<file path="src/rtl/sc_io_bridge.sv">
// sc_io_bridge: memory-mapped I/O window for the single-cycle computer.
// Provides NUM_OUT read-back output ports, NUM_IN synchronised input ports,
// a sticky write-1-to-clear change-detect STATUS register and a wrap timer.
// Optional build macro IO_DEBOUNCE_EN adds a per-port debounce counter
// behind the synchroniser; without it only the 2-flop synchroniser exists.
module sc_io_bridge #(
  parameter int          NUM_OUT         = 2,
  parameter int          NUM_IN          = 2,
  parameter int          DATA_W          = 32,
  parameter logic [31:0] IO_BASE         = 32'h0000_FF00,
  parameter int          DEBOUNCE_CYCLES = 16
) (
  input  logic                       clock,
  input  logic                       resetn,
  input  logic [31:0]                addr,
  input  logic [31:0]                datain,
  input  logic                       we,
  output logic                       io_sel,
  output logic [31:0]                dataout,
  input  logic [NUM_IN*DATA_W-1:0]   in_port,
  output logic [NUM_OUT*DATA_W-1:0]  out_port
);
  localparam int         OW         = NUM_OUT * DATA_W;
  localparam int         IW         = NUM_IN * DATA_W;
  localparam logic [7:0] OFF_STATUS = 8'h80;
  localparam logic [7:0] OFF_TCOUNT = 8'h84;
  localparam logic [7:0] OFF_TCMP   = 8'h88;
  localparam logic [7:0] OFF_TCTRL  = 8'h8C;
  localparam logic [5:0] NOUT6      = 6'(NUM_OUT);
  localparam logic [5:0] NIN6       = 6'(NUM_IN);

  logic [5:0]        word_s;
  logic [7:0]        off_s;
  logic              wr_s;
  logic              unused_addr_s;
  logic [OW-1:0]     out_q, out_d;
  logic [IW-1:0]     sync1_q, sync1_d, sync2_q, sync2_d, in_s;
  logic [NUM_IN-1:0] status_q, status_d, set_s, clr_s;
  logic [31:0]       tcount_q, tcount_d, tcmp_q, tcmp_d;
  logic              en_q, en_d, wrap_q, wrap_d, wrap_set_s, wrap_clr_s;

  // Byte lanes are ignored: every register is word wide.
  assign io_sel        = (addr[31:8] == IO_BASE[31:8]);
  assign word_s        = addr[7:2];
  assign off_s         = {addr[7:2], 2'b00};
  assign wr_s          = we && io_sel;
  assign unused_addr_s = &{1'b0, addr[1:0]};
  assign out_port      = out_q;

`ifdef IO_DEBOUNCE_EN
  localparam int                CNT_W   = $clog2(DEBOUNCE_CYCLES + 1);
  localparam logic [CNT_W-1:0]  CNT_MAX = CNT_W'(DEBOUNCE_CYCLES);
  logic [IW-1:0]       in_q, in_d;
  logic [NUM_IN*CNT_W-1:0] cnt_q, cnt_d;
  logic [CNT_W-1:0]    cnt_nx_s;

  assign in_s = in_q;

  // Debounce: accept the synchronised value after DEBOUNCE_CYCLES consecutive differing edges.
  always_comb begin
    in_d     = in_q;
    cnt_d    = cnt_q;
    set_s    = {NUM_IN{1'b0}};
    cnt_nx_s = {CNT_W{1'b0}};
    for (int k = 0; k < NUM_IN; k++) begin
      if (sync2_q[k*DATA_W +: DATA_W] != in_q[k*DATA_W +: DATA_W]) begin
        cnt_nx_s = cnt_q[k*CNT_W +: CNT_W] + CNT_W'(1);
        if (cnt_nx_s == CNT_MAX) begin
          in_d[k*DATA_W +: DATA_W] = sync2_q[k*DATA_W +: DATA_W];
          cnt_d[k*CNT_W +: CNT_W]  = {CNT_W{1'b0}};
          set_s[k]                 = 1'b1;
        end else begin
          cnt_d[k*CNT_W +: CNT_W]  = cnt_nx_s;
        end
      end else begin
        cnt_d[k*CNT_W +: CNT_W] = {CNT_W{1'b0}};
      end
    end
  end

  // Debounced input value and per-port counters.
  always_ff @(posedge clock or negedge resetn) begin
    if (!resetn) begin
      in_q  <= {IW{1'b0}};
      cnt_q <= {(NUM_IN*CNT_W){1'b0}};
    end else begin
      in_q  <= in_d;
      cnt_q <= cnt_d;
    end
  end
`else
  assign in_s = sync2_q;

  // Change detect: flag a port when the second synchroniser stage loads a new value.
  always_comb begin
    set_s = {NUM_IN{1'b0}};
    for (int k = 0; k < NUM_IN; k++) begin
      if (sync1_q[k*DATA_W +: DATA_W] != sync2_q[k*DATA_W +: DATA_W]) begin
        set_s[k] = 1'b1;
      end else begin
        set_s[k] = 1'b0;
      end
    end
  end
`endif

  // Next-state for ports, status, and timer; a CPU write to TCOUNT beats the count.
  always_comb begin
    out_d      = out_q;
    sync1_d    = in_port;
    sync2_d    = sync1_q;
    tcount_d   = tcount_q;
    tcmp_d     = tcmp_q;
    en_d       = en_q;
    wrap_set_s = 1'b0;
    wrap_clr_s = 1'b0;
    for (int k = 0; k < NUM_OUT; k++) begin
      if (wr_s && (word_s == 6'(k))) begin
        out_d[k*DATA_W +: DATA_W] = datain[DATA_W-1:0];
      end else begin
        out_d[k*DATA_W +: DATA_W] = out_q[k*DATA_W +: DATA_W];
      end
    end
    if (wr_s && (off_s == OFF_STATUS)) begin
      clr_s = datain[NUM_IN-1:0];
    end else begin
      clr_s = {NUM_IN{1'b0}};
    end
    status_d = (status_q & ~clr_s) | set_s;
    if (wr_s && (off_s == OFF_TCOUNT)) begin
      tcount_d = datain;
    end else if (en_q && (tcount_q == tcmp_q)) begin
      tcount_d   = 32'd0;
      wrap_set_s = 1'b1;
    end else if (en_q) begin
      tcount_d = tcount_q + 32'd1;
    end else begin
      tcount_d = tcount_q;
    end
    if (wr_s && (off_s == OFF_TCMP)) begin
      tcmp_d = datain;
    end else begin
      tcmp_d = tcmp_q;
    end
    if (wr_s && (off_s == OFF_TCTRL)) begin
      en_d       = datain[0];
      wrap_clr_s = datain[1];
    end else begin
      en_d       = en_q;
      wrap_clr_s = 1'b0;
    end
    wrap_d = wrap_set_s | (wrap_q & ~wrap_clr_s);
  end

  // Combinational read mux; anything unmapped or outside the window reads zero.
  always_comb begin
    dataout = 32'd0;
    if (io_sel) begin
      if (word_s < 6'd16) begin
        if (word_s < NOUT6) begin
          dataout[DATA_W-1:0] = out_q[int'(word_s)*DATA_W +: DATA_W];
        end else begin
          dataout = 32'd0;
        end
      end else if (word_s < 6'd32) begin
        if ((word_s - 6'd16) < NIN6) begin
          dataout[DATA_W-1:0] = in_s[int'(word_s - 6'd16)*DATA_W +: DATA_W];
        end else begin
          dataout = 32'd0;
        end
      end else begin
        case (off_s)
          OFF_STATUS: dataout[NUM_IN-1:0] = status_q;
          OFF_TCOUNT: dataout = tcount_q;
          OFF_TCMP:   dataout = tcmp_q;
          OFF_TCTRL:  dataout = {30'd0, wrap_q, en_q};
          default:    dataout = 32'd0;
        endcase
      end
    end else begin
      dataout = 32'd0;
    end
  end

  // Architectural state registers with asynchronous clear.
  always_ff @(posedge clock or negedge resetn) begin
    if (!resetn) begin
      out_q    <= {OW{1'b0}};
      sync1_q  <= {IW{1'b0}};
      sync2_q  <= {IW{1'b0}};
      status_q <= {NUM_IN{1'b0}};
      tcount_q <= 32'd0;
      tcmp_q   <= 32'd0;
      en_q     <= 1'b0;
      wrap_q   <= 1'b0;
    end else begin
      out_q    <= out_d;
      sync1_q  <= sync1_d;
      sync2_q  <= sync2_d;
      status_q <= status_d;
      tcount_q <= tcount_d;
      tcmp_q   <= tcmp_d;
      en_q     <= en_d;
      wrap_q   <= wrap_d;
    end
  end
endmodule

</file>
<file path="config.mk">
export PLATFORM = ihp-sg13g2
export DESIGN_NAME = sc_io_bridge
export DESIGN_NICKNAME = d
export VERILOG_FILES = /design/src/rtl/sc_io_bridge.sv
export SDC_FILE = /design/constraint.sdc
export NUM_CORES = 1
export LEC_CHECK = 0
export BUFFER_PORTS_ARGS = -buffer_cell sg13g2_buf_1
export CORE_MARGIN = 20
export CORE_UTILIZATION = 55
export CTS_CLUSTER_SIZE = 6
export DETAILED_ROUTE_END_ITERATION = 6
export PLACE_DENSITY = 0.84
export SLEW_MARGIN = 20
export SYNTH_ARGS = -nofsm -noshare
export SYNTH_HDL_FRONTEND = slang
export SYNTH_SLANG_ARGS = --single-unit
</file>
<file path="constraint.sdc">
create_clock -name clock -period 3.4 [get_ports clock]
set_input_delay 0.17 -clock clock [delete_from_list [all_inputs] [get_ports clock]]
set_output_delay 0.17 -clock clock [all_outputs]
set_load 0.03 [all_outputs]
</file>
==> key figures, run 1 <==
Synth
  – Synth top area share: 0.581
  – Synth unique cells: 33
  – Synth cell count leaders: 260 x dfrbpq_1, 146 x mux2_1, 81 x a22oi_1
  – Post-synthesis sequential area ratio: 0.581
  – Synthesized cell area: 0.0219 mm²
  – Most frequent cell after synthesis: dfrbpq_1
  – Top FF cell, synth: dfrbpq_1
  – Synth warn: 1
  – Area leader, netlist: dfrbpq_1
  – Flop and latch count out of synthesis: 260
  – Syn_area_per_cell: 21.5 µm²
  – Largest cells by area after synthesis: dfrbpq_1 58%, mux2_1 12%, xnor2_1 4.7%, a22oi_1 4.0%, a21oi_1 2.9%
  – Synth Net Count: 1148
  – Post-Syn Instances: 1017

Pwr
  – Net Switching: 1.17 mW
  – Power share of the clock group: 0.421
  – Peak VDD IR: 3.75 mV
  – Comb pwr share: 0.035
  – Int Pwr: 6.49 mW
  – Leak Pwr: 999 nW
  – Sw Ratio: 0.152
  – Sequential share of power: 0.544
  – Power Density: roughly 290 mW/mm²

Floorplan
  – Row count: between 50 and 60
  – Chip Height: 240 µm
  – Die Span X: 240 µm
  – Die area: 0.0574 mm²
  – Io pins: between 200 and 250
  – Tap cells: 0
  – Core ar.: 0.0392 mm²
  – Initial Utilization: 0.560

Min path
  – Hold Crit Endpoint: tcmp_q[14]
  – WHS Path Cells: 2
  – HP Start: datain[14]
  – Hold Crit Class: in -> reg

Route
  – Final WL: 53.7 mm
  – Wire length on Metal3: 21.8 mm
  – Via Count: 9704
  – Wire per inst: ~39 µm
  – Metal2 wire length: 27.9 mm
  – Via density: 6.97
  – DRT iter0 DRCs: 763
  – Metal4 wire length: 4.07 mm
  – DRC: 0
  – Post-DRT Antenna Nets: 0
  – TritonRoute pass-1 iters: 5

Worst setup path
  – CP max stage cell: buf_1
  – Kind of start point of the critical path: primary input
  – Crit path buf inv count: 6
  – CP dominant cell by count: buf_1
  – Worst path max stage delay: 0.27 ns
  – Crit path cell chain: buf_1 > buf_2 > buf_1 > buf_1 > buf_1 > mux2_1 > a22oi_1 > a21oi_1 > buf_1
  – Crit. End Element: output port
  – Reg-to-reg startpoint: tcount_q[7]
  – R2R Setup Slk: 1.31 ns
  – WP data required: 3.23 ns
  – Critical path's top delay family: buffers and inverters
  – WS Path Type: in -> out
  – Critical path arrival: 1.93 ns
  – Worst reg-to-reg path cell count: 9
  – CP Max Fanout: 8
  – RR Endpoint: tcount_q[10]

Finish
  – Layout cell share with drive strength beyond 1: 0.0510
  – Layout area overhead: 22.4%
  – Final Util: 0.685
  – Fin cells: 1393
  – Nets: 1521
  – Layout fillers: 1644
  – Diodes inserted: 0

STA
  – Slew HR: 0.799
  – RSZ-0062 raised after global routing: false
  – Max-slew violation count: 0
  – Slew @ Worst Pin: between 0.5 and 0.6 ns
  – Max Fclk: 476 MHz
  – Setup TNS: 0 ns
  – Fin Clk Skew: 0.00607 ns
  – Tmin final: 2.10 ns
  – Final period utilization: 0.618
  – Final setup viols: 0
  – Setup ws final: between 1 and 1.5 ns
  – Final hold vios: 0
  – Max-fanout violation count: 0

CTS
  – # resized after CTS: 0
  – H-tree level count: 3
  – Skew-Pair Late Insertion Delay: 0.32 ns
  – Worst-path clk slew: 0.02 ns
  – Hold-fix buffers, CTS: between 60 and 70
  – Root Driver: buf_8
  – CTS sink count: 260
  – Post-CTS repair timing setup buffer count: 0
  – Clock buffer depth: 3
  – Cts bufs inserted: 53
  – Clock tree from TritonCTS: done

Placement
  – Placer Congestion: 0.560
  – Placed cells: 1271
  – Port bufs: 225
  – HPWL Detailed: approximately 41 mm
  – Dpl ws: 1.24 ns

Run
  – Max_cap viols: 0

Global route
  – Initial antenna violation count: 0
  – Vias in the first global route: 9782
  – Largest net degree at the start of global routing: 9
  – Total track usage: 0.121
  – GRT overflow: 0
  – First-pass GRT wire length: slightly below 80 mm

Status
  – Status: completed
==> power by group through the flow <==
stage	registers, mW	clock network, mW	logic, mW
finish	4.17	3.22	0.266
global route	4.17	3.34	0.284
CTS	4.17	3.22	0.260
detailed placement	4.19	0	0.212
global placement	4.19	0	0.207
floorplan	4.18	0	0.0834
==> worst register-to-register path, delay by kind of cell (launching register included) <==
| kind | cells | stage delay (ns) |
|---|---|---|
| flip-flops | 1 | 0.23 |
| AO/OA/AOI/OAI | 3 | 0.35 |
| AND/OR/NAND/NOR | 3 | 0.80 |
| buffers and inverters | 2 | 0.45 |
| XOR/XNOR | 1 | 0.13 |
==> state kept, by name (all words and copies together) (netlist names) <==
name	flops
in_s	64
out_port	64
sync1_q	64
tcmp_q	32
tcount_q	32
status_q	2
en_q	1
wrap_q	1
==> stage by stage <==
| step | area (µm²) | power (mW) | hold WS (ns) |
|---|---|---|---|
| after CTS | 26800 | 7.65 | 0.0542 |
| after global placement | 23400 | 4.39 | 0.204 |
| final | 26800 | 7.65 | 0.0737 |
| after global routing | 26800 | 7.79 | 0.0356 |
| after detailed placement | 23400 | 4.40 | 0.204 |
| after floorplan | 21900 | 4.26 | 0.201 |
==> kinds of logic (layout without fill, tap and decap cells) <==
| group | count (synthesis) | count (layout) | synth area share |
|---|---|---|---|
| xor+xnor | 100 | 100 | 0.0663 |
| mux | 146 | 146 | 0.121 |
| simple gates | 190 | 190 | 0.0828 |
| buf+inv | 113 | 489 | 0.0531 |
| compound gates | 208 | 208 | 0.0956 |
| flops | 260 | 260 | 0.581 |
==> layer usage <==
metal,GRT usage,up-vias,part of all wire
Metal1,-,4599,-
Metal5,0,-,0.00030
Metal4,0.0148,4,0.076
Metal3,0.176,512,0.41
Metal2,0.311,4589,0.52
==> how the worst max path moves through the flow <==
stage / cells after the start / end / slack (ns) / start
floorplan: 11 / out_port[1] / 1.89 / addr[27]
global placement: 11 / out_port[24] / 1.24 / addr[27]
detailed placement: 11 / out_port[24] / 1.24 / addr[27]
CTS: 9 / dataout[9] / 1.32 / addr[2]
global route: 9 / tcount_q[10] / 1.16 / tcount_q[7]
finish: 9 / dataout[12] / 1.30 / addr[2]
==> layout by cell type, fill, tap and decap left out, types with 3 or more instances in the layout <==
master         synthesis  final
buf_1                 39    344
dfrbpq_1             260    260
mux2_1               146    146
a22oi_1               81     81
xnor2_1               71     71
a21oi_1               70     70
dlygate4sd3_1          0     64
buf_16                 0     48
o21ai_1               43     43
nor2_1                33     33
nand4_1               31     31
xor2_1                29     29
nand2_1               25     25
inv_1                 21     21
nor2b_1               17     17
nor3_1                16     16
nor4_1                15     15
nand3_1               15     15
and2_1                14     14
buf_8                 12      9
a21o_1                 7      7
a221oi_1               7      7
and3_1                 5      5
nor4_2                 3      3
or4_1                  3      3
nor2_2                 3      3
and4_1                 3      3
==> area by class of cell <==
cell class	count	area (µm²)	share of cell area
flip-flops and latches	260	12700	0.475
inverters	22	125	0.00467
clock buffers	57	2390	0.0891
repair buffers	409	3550	0.132
multi-input cells	644	8010	0.299
clock inverters	1	10.9	0.000406
No activity file was read; power rests on OpenSTA's default activity.
==> run 2: changes to the inputs <==
--- a/config.mk
+++ b/config.mk
@@ -5,12 +5,13 @@
 export SDC_FILE = /design/constraint.sdc
 export NUM_CORES = 1
 export LEC_CHECK = 0
+export ABC_AREA = 1
 export BUFFER_PORTS_ARGS = -buffer_cell sg13g2_buf_1
 export CORE_MARGIN = 20
-export CORE_UTILIZATION = 55
+export CORE_UTILIZATION = 51
 export CTS_CLUSTER_SIZE = 6
 export DETAILED_ROUTE_END_ITERATION = 6
-export PLACE_DENSITY = 0.84
+export PLACE_DENSITY = 0.82
 export SLEW_MARGIN = 20
 export SYNTH_ARGS = -nofsm -noshare
 export SYNTH_HDL_FRONTEND = slang
==> constraint.sdc (replaced) <==
create_clock -name clock -period 1.83 [get_ports clock]
set_input_delay 0.0915 -clock clock [delete_from_list [all_inputs] [get_ports clock]]
set_output_delay 0.0915 -clock clock [all_outputs]
set_load 0.03 [all_outputs]
==> run 2 against run 1 <==
Compared with the run above:
- design area is 5.2% higher
- routed wire length is 8.0% higher
- synthesized area hardly changed
- clock-buffer cell count is 5 higher
- die area is 6.5% higher
- clock skew is 0.0068 ns higher
- synthesized cell count is 19% higher
- the run now ends with setup timing unresolved
==> key figures, run 2 <==
Synth
  – Synth Net Count: 1346 (+17%)
  – Synth cell count leaders: 260 x dfrbpq_1, 177 x nand2_1, 149 x o21ai_1
  – Largest cells by area after synthesis: dfrbpq_1 58%, o21ai_1 6.2%, nand2_1 5.9%, a22oi_1 5.2%, mux2_1 4.4%
  – Synth unique cells: 32 (-3.0%)
  – Flop and latch count out of synthesis: 260 (unchanged)
  – Synthesized cell area: 0.0219 mm² (about the same)
  – Synth top area share: 0.582 (about the same)
  – Area leader, netlist: dfrbpq_1
  – Most frequent cell after synthesis: dfrbpq_1
  – Syn_area_per_cell: 18.0 µm² (-16%)
  – Post-synthesis sequential area ratio: 0.582 (about the same)
  – Top FF cell, synth: dfrbpq_1
  – Synth warn: 1 (unchanged)
  – Post-Syn Instances: 1215 (+19%)

Floorplan
  – Core ar.: 0.0422 mm² (+7.8%)
  – Io pins: 228 (unchanged)
  – Chip Height: 247 µm (+3.2%)
  – Die Span X: 247 µm (+3.2%)
  – Initial Utilization: 0.519 (-0.0410)
  – Die area: 0.0611 mm² (+6.5%)
  – Tap cells: 0 (unchanged)
  – Row count: 54 (+3.8%)

Finish
  – Final Util: 0.668 (-0.0169)
  – Nets: 1838 (+21%)
  – Layout fillers: 1828 (+11%)
  – Layout cell share with drive strength beyond 1: 0.0752 (+0.0242)
  – Layout area overhead: 28.8%
  – Most frequent cells in the layout: 409 x buf_1, 258 x dfrbpq_1, 169 x nand2_1
  – Diodes inserted: 0 (unchanged)
  – Commonest non-fill, non-tap cell in the layout: buf_1

STA
  – Setup ws final: -0.577 ns (-1.88 ns)
  – Final hold vios: 0 (unchanged)
  – Setup TNS: -5.04 ns (-5.04 ns)
  – Max Fclk: ~420 MHz
  – Max-fanout violation count: 0 (unchanged)
  – Final setup viols: 15 (+15)
  – Tmin final: roughly 2.4 ns
  – Max-slew violation count: 0 (unchanged)
  – RSZ-0062 raised after global routing: true
  – Fin Clk Skew: 0.0128 ns (+0.00676 ns)
  – Slew @ Worst Pin: 0.433 ns (-0.0712 ns)
  – Slew HR: 0.827 (+0.0284)
  – Final period utilization: 1.32
  – WHS: 0.0160 ns (-0.0577 ns)

CTS
  – Worst-path clk slew: 0.02 ns (about the same)
  – CTS sink count: 260 (unchanged)
  – Skew-Pair Late Insertion Delay: 0.31 ns (about the same)
  – Clock tree from TritonCTS: done
  – Root Driver: buf_8
  – Clock buffer depth: 3 (unchanged)
  – Cts bufs inserted: 53 (unchanged)
  – H-tree level count: 3 (unchanged)

Worst setup path
  – R2R Setup Slk: -0.58 ns (-1.89 ns)
  – Critical path arrival: 2.59 ns (+0.66 ns)
  – CP Max Fanout: 3 (-5)
  – WP data required: 2.01 ns (-1.22 ns)
  – Kind of start point of the critical path: flop
  – Crit. End Element: flop
  – WS Path Type: reg -> reg

Route
  – TritonRoute pass-1 iters: 4 (-1)
  – Via density: 6.67 (-4.3%)
  – DRC: 0 (unchanged)
  – Via Count: 11400 (+18%)
  – Wire per inst: 33.9 µm (-12%)
  – Post-DRT Antenna Nets: 0 (unchanged)
  – Final WL: 58.1 mm (+8.0%)
  – DRT iter0 DRCs: 858 (+12%)

Global route
  – Vias in the first global route: 11100 (+13%)
  – Largest net degree at the start of global routing: 9 (unchanged)
  – GRT overflow: 0 (unchanged)
  – Initial antenna violation count: 0 (unchanged)
  – Total track usage: 0.123 (+0.00136)
  – First-pass GRT wire length: 85.5 mm (+8.4%)

Placement
  – Port bufs: 225 (unchanged)
  – Dpl ws: -0.387 ns (-1.63 ns)
  – HPWL Detailed: 43.5 mm (+6.1%)
  – Placer Congestion: 0.631 (+13%)

Status
  – Status: complete, but fails checks
  – Violated checks: setup timing

Pwr
  – Power Density: 508 mW/mm² (+78%)
  – Leak Pwr: 1110 nW (+12%)
  – Peak VDD IR: 11.5 mV (+210%)

Min path
  – Hold Crit Class: in -> reg

Run
  – Max_cap viols: 0 (unchanged)
run 2: changes by cell type in the layout (fill, tap and decap cells not counted), moves of 12 or more:
cell      delta
nand3_1     +15
xnor2_1     -28
nand2_1    +144
nand2b_1    +15
inv_1       +80
buf_2       +24
a21oi_1     -35
mux2_1      -93
a22oi_1     +23
nor2b_1     -12
o21ai_1    +106
buf_1       +65
run 2: kinds of logic (layout without fill, tap and decap cells):
kind of cell / Yosys count / count (layout) / synth area share
buffers and inverters: 179 / 679 / 0.0581
multiplexers: 53 / 53 / 0.0439
AO/OA/AOI/OAI: 298 / 298 / 0.134
XOR/XNOR: 65 / 65 / 0.0431
AND/OR/NAND/NOR: 360 / 360 / 0.139
flip-flops: 260 / 260 / 0.582
run 2: final cells by class:
class / count / area, µm² / share of cell area
clock inverter: 1 / 10.9 / 0.000386
inverter: 111 / 633 / 0.0224
timing repair buffer: 505 / 4450 / 0.158
clock buffer: 62 / 2430 / 0.0860
sequential: 260 / 12700 / 0.452
multi-input combinational: 776 / 7960 / 0.282
run 2: per-layer routing:
metal	wire length (µm)	GRT usage
Metal5	333	0.00158
Metal3	24400	0.181
Metal4	4800	0.0110
Metal2	28600	0.313
run 2: worst paths after layout:
| kind | to | start | depth (start not counted) |
|---|---|---|---|
| min in group asynchronous | in_s[4] | resetn | 2 |
| max in group asynchronous | status_q[0] | resetn | 4 |
| worst min-delay path | out_port[24] | datain[24] | 3 |
| worst min register to register | in_s[20] | sync1_q[20] | 0 |
| worst max-delay path | tcount_q[13] | tcount_q[0] | 24 |
| worst max register to register | tcount_q[13] | tcount_q[0] | 24 |
run 2: power by group:
part	switching [mW]	internal, mW	total [mW]
sequential	0.0678	7.72	7.79
clock	1.86	4.18	6.04
combinational	0.276	0.239	0.515
total	2.20	12.1	14.3
run 2: critical path, cell delays in order, from the launching register on:
cell and delay [ns]:
dfrbpq_2 0.18, nand2_2 0.06, nor3_2 0.12, nand4_1 0.20
nor3_2 0.15, nand4_1 0.17, buf_1 0.12, buf_8 0.08
buf_1 0.07, buf_1 0.07, buf_1 0.07, buf_1 0.07
buf_1 0.06, buf_1 0.06, buf_1 0.06, buf_1 0.06
buf_1 0.07, buf_1 0.08, buf_1 0.08, buf_2 0.10
nor2_2 0.06, inv_2 0.05, nand2_1 0.05, nand3_1 0.09
o21ai_1 0.11
run 2: timing repair:
action                                  in CTS  in global routing
pin swaps                                    3                 15
gates resized for setup                      7                 28
hold endpoints to repair                    70                  0
endpoints found under the setup margin       9                 24
setup buffers                               36                 15
hold buffers                                66                  0
run 2: per-stage QoR:
step           std cells  area (µm²)  total power [mW]
6_report            1715       28200              14.3
5_1_grt             1715       28200              14.6
3_3_place_gp        1554       24300              8.23
2_1_floorplan       1215       21900              7.98
4_1_cts             1716       28100              14.3
3_5_place_dp        1554       24300              8.25
==> run 3: changes to the inputs <==
--- a/config.mk
+++ b/config.mk
@@ -7,7 +7,7 @@
 export LEC_CHECK = 0
 export ABC_AREA = 1
 export BUFFER_PORTS_ARGS = -buffer_cell sg13g2_buf_1
-export CORE_MARGIN = 20
+export CAP_MARGIN = 20
 export CORE_UTILIZATION = 51
 export CTS_CLUSTER_SIZE = 6
 export DETAILED_ROUTE_END_ITERATION = 6
==> run 3 against run 2 <==
Compared with the run above:
- the run still ends with setup timing unresolved
- global-route usage is 0.11 points higher
- maximum frequency is 9.0% higher
- utilization is 0.40 points lower
- non-clock buffer count is 18 lower
- die area is 4.0% lower
- flip-flop and latch count stayed put
- routed wire length is 3.2% lower
- clock-buffer cell count stayed put
- design area is 0.59% lower
- register-to-register slack better by 0.20 ns
- hold slack worse by 0.0036 ns
==> key figures, run 3 (synthesis gave the netlist of run 2 again) <==
Status
  – Status: complete, but fails checks
  – Violated checks: setup timing

Floorplan
  – Core ar.: 0.0422 mm² (unchanged)
  – Io pins: 228 (unchanged)
  – Tap cells: 0 (unchanged)
  – Die area: 0.0587 mm² (-4.0%)
  – Die Span X: 242 µm (-2.0%)
  – Chip Height: 242 µm (-2.0%)
  – Initial Utilization: 0.519 (unchanged)
  – Row count: 54 (unchanged)

Route
  – Via Count: 11300 (-0.93%)
  – DRT iter0 DRCs: 980 (+14%)
  – Metal4 wire length: 3.75 mm (-22%)
  – Metal2 wire length: 28.6 mm (about the same)
  – DRC: 0 (unchanged)
  – TritonRoute pass-1 iters: 5 (+1)
  – Wire per inst: 33.1 µm (-2.2%)
  – Via density: 6.67 (+0.12%)
  – Final WL: 56.2 mm (-3.2%)
  – Post-DRT Antenna Nets: 0 (unchanged)
  – Wire length on Metal3: 23.8 mm (-2.1%)

Worst setup path
  – WS Path Type: reg -> reg
  – CP Max Fanout: 4 (+1)
  – Worst path max stage delay: 0.18 ns (-0.02 ns)
  – Crit path cell chain: nand2_2 > nor3_2 > nand4_1 > nor3_2 > nand4_1 > nor3_2 > nand4_1 > buf_2 > nor3_2 > nand4_1 > nor3_2 > nand4_1 > buf_4 > nor3_2 > nand2_2 > nand2_2 > nand3_1 > nand2_1
  – Kind of start point of the critical path: flop
  – Crit path buf inv count: 2 (-13)
  – Critical path's top delay family: simple AND/OR/NAND/NOR gates
  – WP data required: 2.04 ns (+0.03 ns)
  – CP max stage cell: dfrbpq_2
  – Critical path arrival: 2.42 ns (-0.17 ns)
  – CP dominant cell by count: nor3_2
  – Crit. End Element: flop

Global route
  – GRT overflow: 0 (unchanged)
  – Total track usage: 0.124 (+0.00107)
  – First-pass GRT wire length: 82.6 mm (-3.5%)
  – Largest net degree at the start of global routing: 9 (unchanged)
  – Initial antenna violation count: 0 (unchanged)
  – Vias in the first global route: 11100 (+0.19%)

STA
  – WHS: 0.0124 ns (-0.00360 ns)
  – Fin Clk Skew: 0.0148 ns (+0.00193 ns)
  – Final setup viols: 9 (-6)
  – Max-fanout violation count: 0 (unchanged)
  – Setup ws final: -0.378 ns (+0.199 ns)
  – Tmin final: 2.21 ns (-0.199 ns)
  – Slew @ Worst Pin: 0.412 ns (-0.0217 ns)
  – Final hold vios: 0 (unchanged)
  – Final period utilization: 1.21 (-0.109)
  – Max-slew violation count: 0 (unchanged)
  – Slew HR: 0.836 (+0.00867)
  – RSZ-0062 raised after global routing: true
  – Max Fclk: 453 MHz (+9.0%)

CTS
  – Clock buffer depth: 3 (unchanged)
  – Root Driver: buf_8
  – CTS sink count: 260 (unchanged)
  – Cts bufs inserted: 53 (unchanged)
  – Worst-path clk slew: 0.02 ns (about the same)
  – H-tree level count: 3 (unchanged)
  – Skew-Pair Late Insertion Delay: 0.32 ns (about the same)
  – Clock tree from TritonCTS: done

Min path
  – Hold Crit Class: in -> reg

Pwr
  – Sequential share of power: 0.541 (-0.002)
  – Comb pwr share: 0.036 (about the same)
  – Int Pwr: 12.1 mW (about the same)
  – Leak Pwr: 1110 nW (-0.37%)
  – Peak VDD IR: 6.80 mV (-41%)
  – Power share of the clock group: 0.423 (+0.002)
  – Final Power: 14.4 mW (+0.41%)
  – Sw Ratio: 0.157 (+0.00317)
  – Power Density: 513 mW/mm² (+1.0%)
  – Net Switching: 2.26 mW (+2.5%)

Finish
  – Most frequent cells in the layout: 397 x buf_1, 258 x dfrbpq_1, 172 x nand2_1
  – Layout cell share with drive strength beyond 1: 0.0648 (-0.0104)
  – Register Area: 0.0127 mm² (unchanged)
  – Commonest non-fill, non-tap cell in the layout: buf_1
  – Layout fillers: 1896 (+3.7%)
  – Diodes inserted: 0 (unchanged)
  – Area occupied by multi-input gates: 0.00795 mm² (-0.18%)
  – Nets: 1820 (-0.98%)
  – Layout area overhead: 28.1%

Placement
  – HPWL Detailed: 42.4 mm (-2.7%)
  – Placer Congestion: 0.583 (-7.6%)
  – Dpl ws: -0.400 ns (-0.0126 ns)
  – Port bufs: 225 (unchanged)

Run
  – Max_cap viols: 0 (unchanged)
## run 3: changes by cell type in the layout (fill, tap and decap cells not counted), moves of 4 or more
cell,previous run,this run
buf_2,25,15
buf_1,409,397
buf_8,16,12
dlygate4sd3_1,66,73
## run 3: power groups by stage
stage	Clock [mW]	Combinational (mW)	Sequential, mW
after global routing	6.32	0.561	7.80
after global placement	0	0.397	7.83
final	6.09	0.521	7.79
after CTS	6.07	0.506	7.79
after floorplan	0	0.169	7.82
after detailed placement	0	0.408	7.84
## run 3: stage by stage
step	setup TNS, ns	instances	area [µm²]	utilization
2_1_floorplan	-3.09	1215	21900	-
3_3_place_gp	-1.62	1550	24300	0.574
3_5_place_dp	-2.32	1550	24300	0.574
4_1_cts	-2.20	1699	28000	0.663
5_1_grt	-3.41	1697	28100	0.664
6_report	-2.38	1697	28100	0.664
## run 3: layer usage
| metal | vias to the layer above | share of wire | track usage |
|---|---|---|---|
| Metal5 | - | 0.00089 | 0 |
| Metal4 | 11 | 0.067 | 0.00811 |
| Metal3 | 571 | 0.42 | 0.185 |
| Metal2 | 5344 | 0.51 | 0.316 |
| Metal1 | 5399 | - | - |
## run 3: cell type report
type / count / area share
clock buffer: 62 / 0.0865
clock inverter: 1 / 0.000388
inverter: 111 / 0.0223
multi-input combinational: 776 / 0.283
sequential: 260 / 0.454
timing repair buffer: 487 / 0.153
## run 3: worst reg2reg max path: stages, from the launching register on
cell,delay [ns]
dfrbpq_2,0.18
nand2_2,0.06
nor3_2,0.09
nand4_1,0.17
nor3_2,0.12
nand4_1,0.16
nor3_2,0.11
nand4_1,0.11
buf_2,0.11
nor3_2,0.08
nand4_1,0.16
nor3_2,0.12
nand4_1,0.13
buf_4,0.12
nor3_2,0.14
nand2_2,0.09
nand2_2,0.04
nand3_1,0.07
nand2_1,0.04
## run 3: repair_timing
item,4_1_cts,5_1_grt
setup buffers,15,5
hold endpoints to repair,77,1
hold buffers,72,1
pin swaps,5,4
setup endpoints to repair,9,16
gates resized for setup,11,12
## run 3: worst paths after layout
kind                                  start            to  slack [ns]  cells after the start
worst max-delay path            tcount_q[0]  tcount_q[31]       -0.38                     18
worst min-delay path             datain[25]  out_port[25]        0.01                      3
worst max register to register  tcount_q[0]  tcount_q[31]       -0.38                     18
worst min register to register  sync1_q[27]      in_s[27]        0.21                      0
max in group asynchronous            resetn    sync1_q[8]        0.90                      4
min in group asynchronous            resetn   sync1_q[37]        0.33                      2
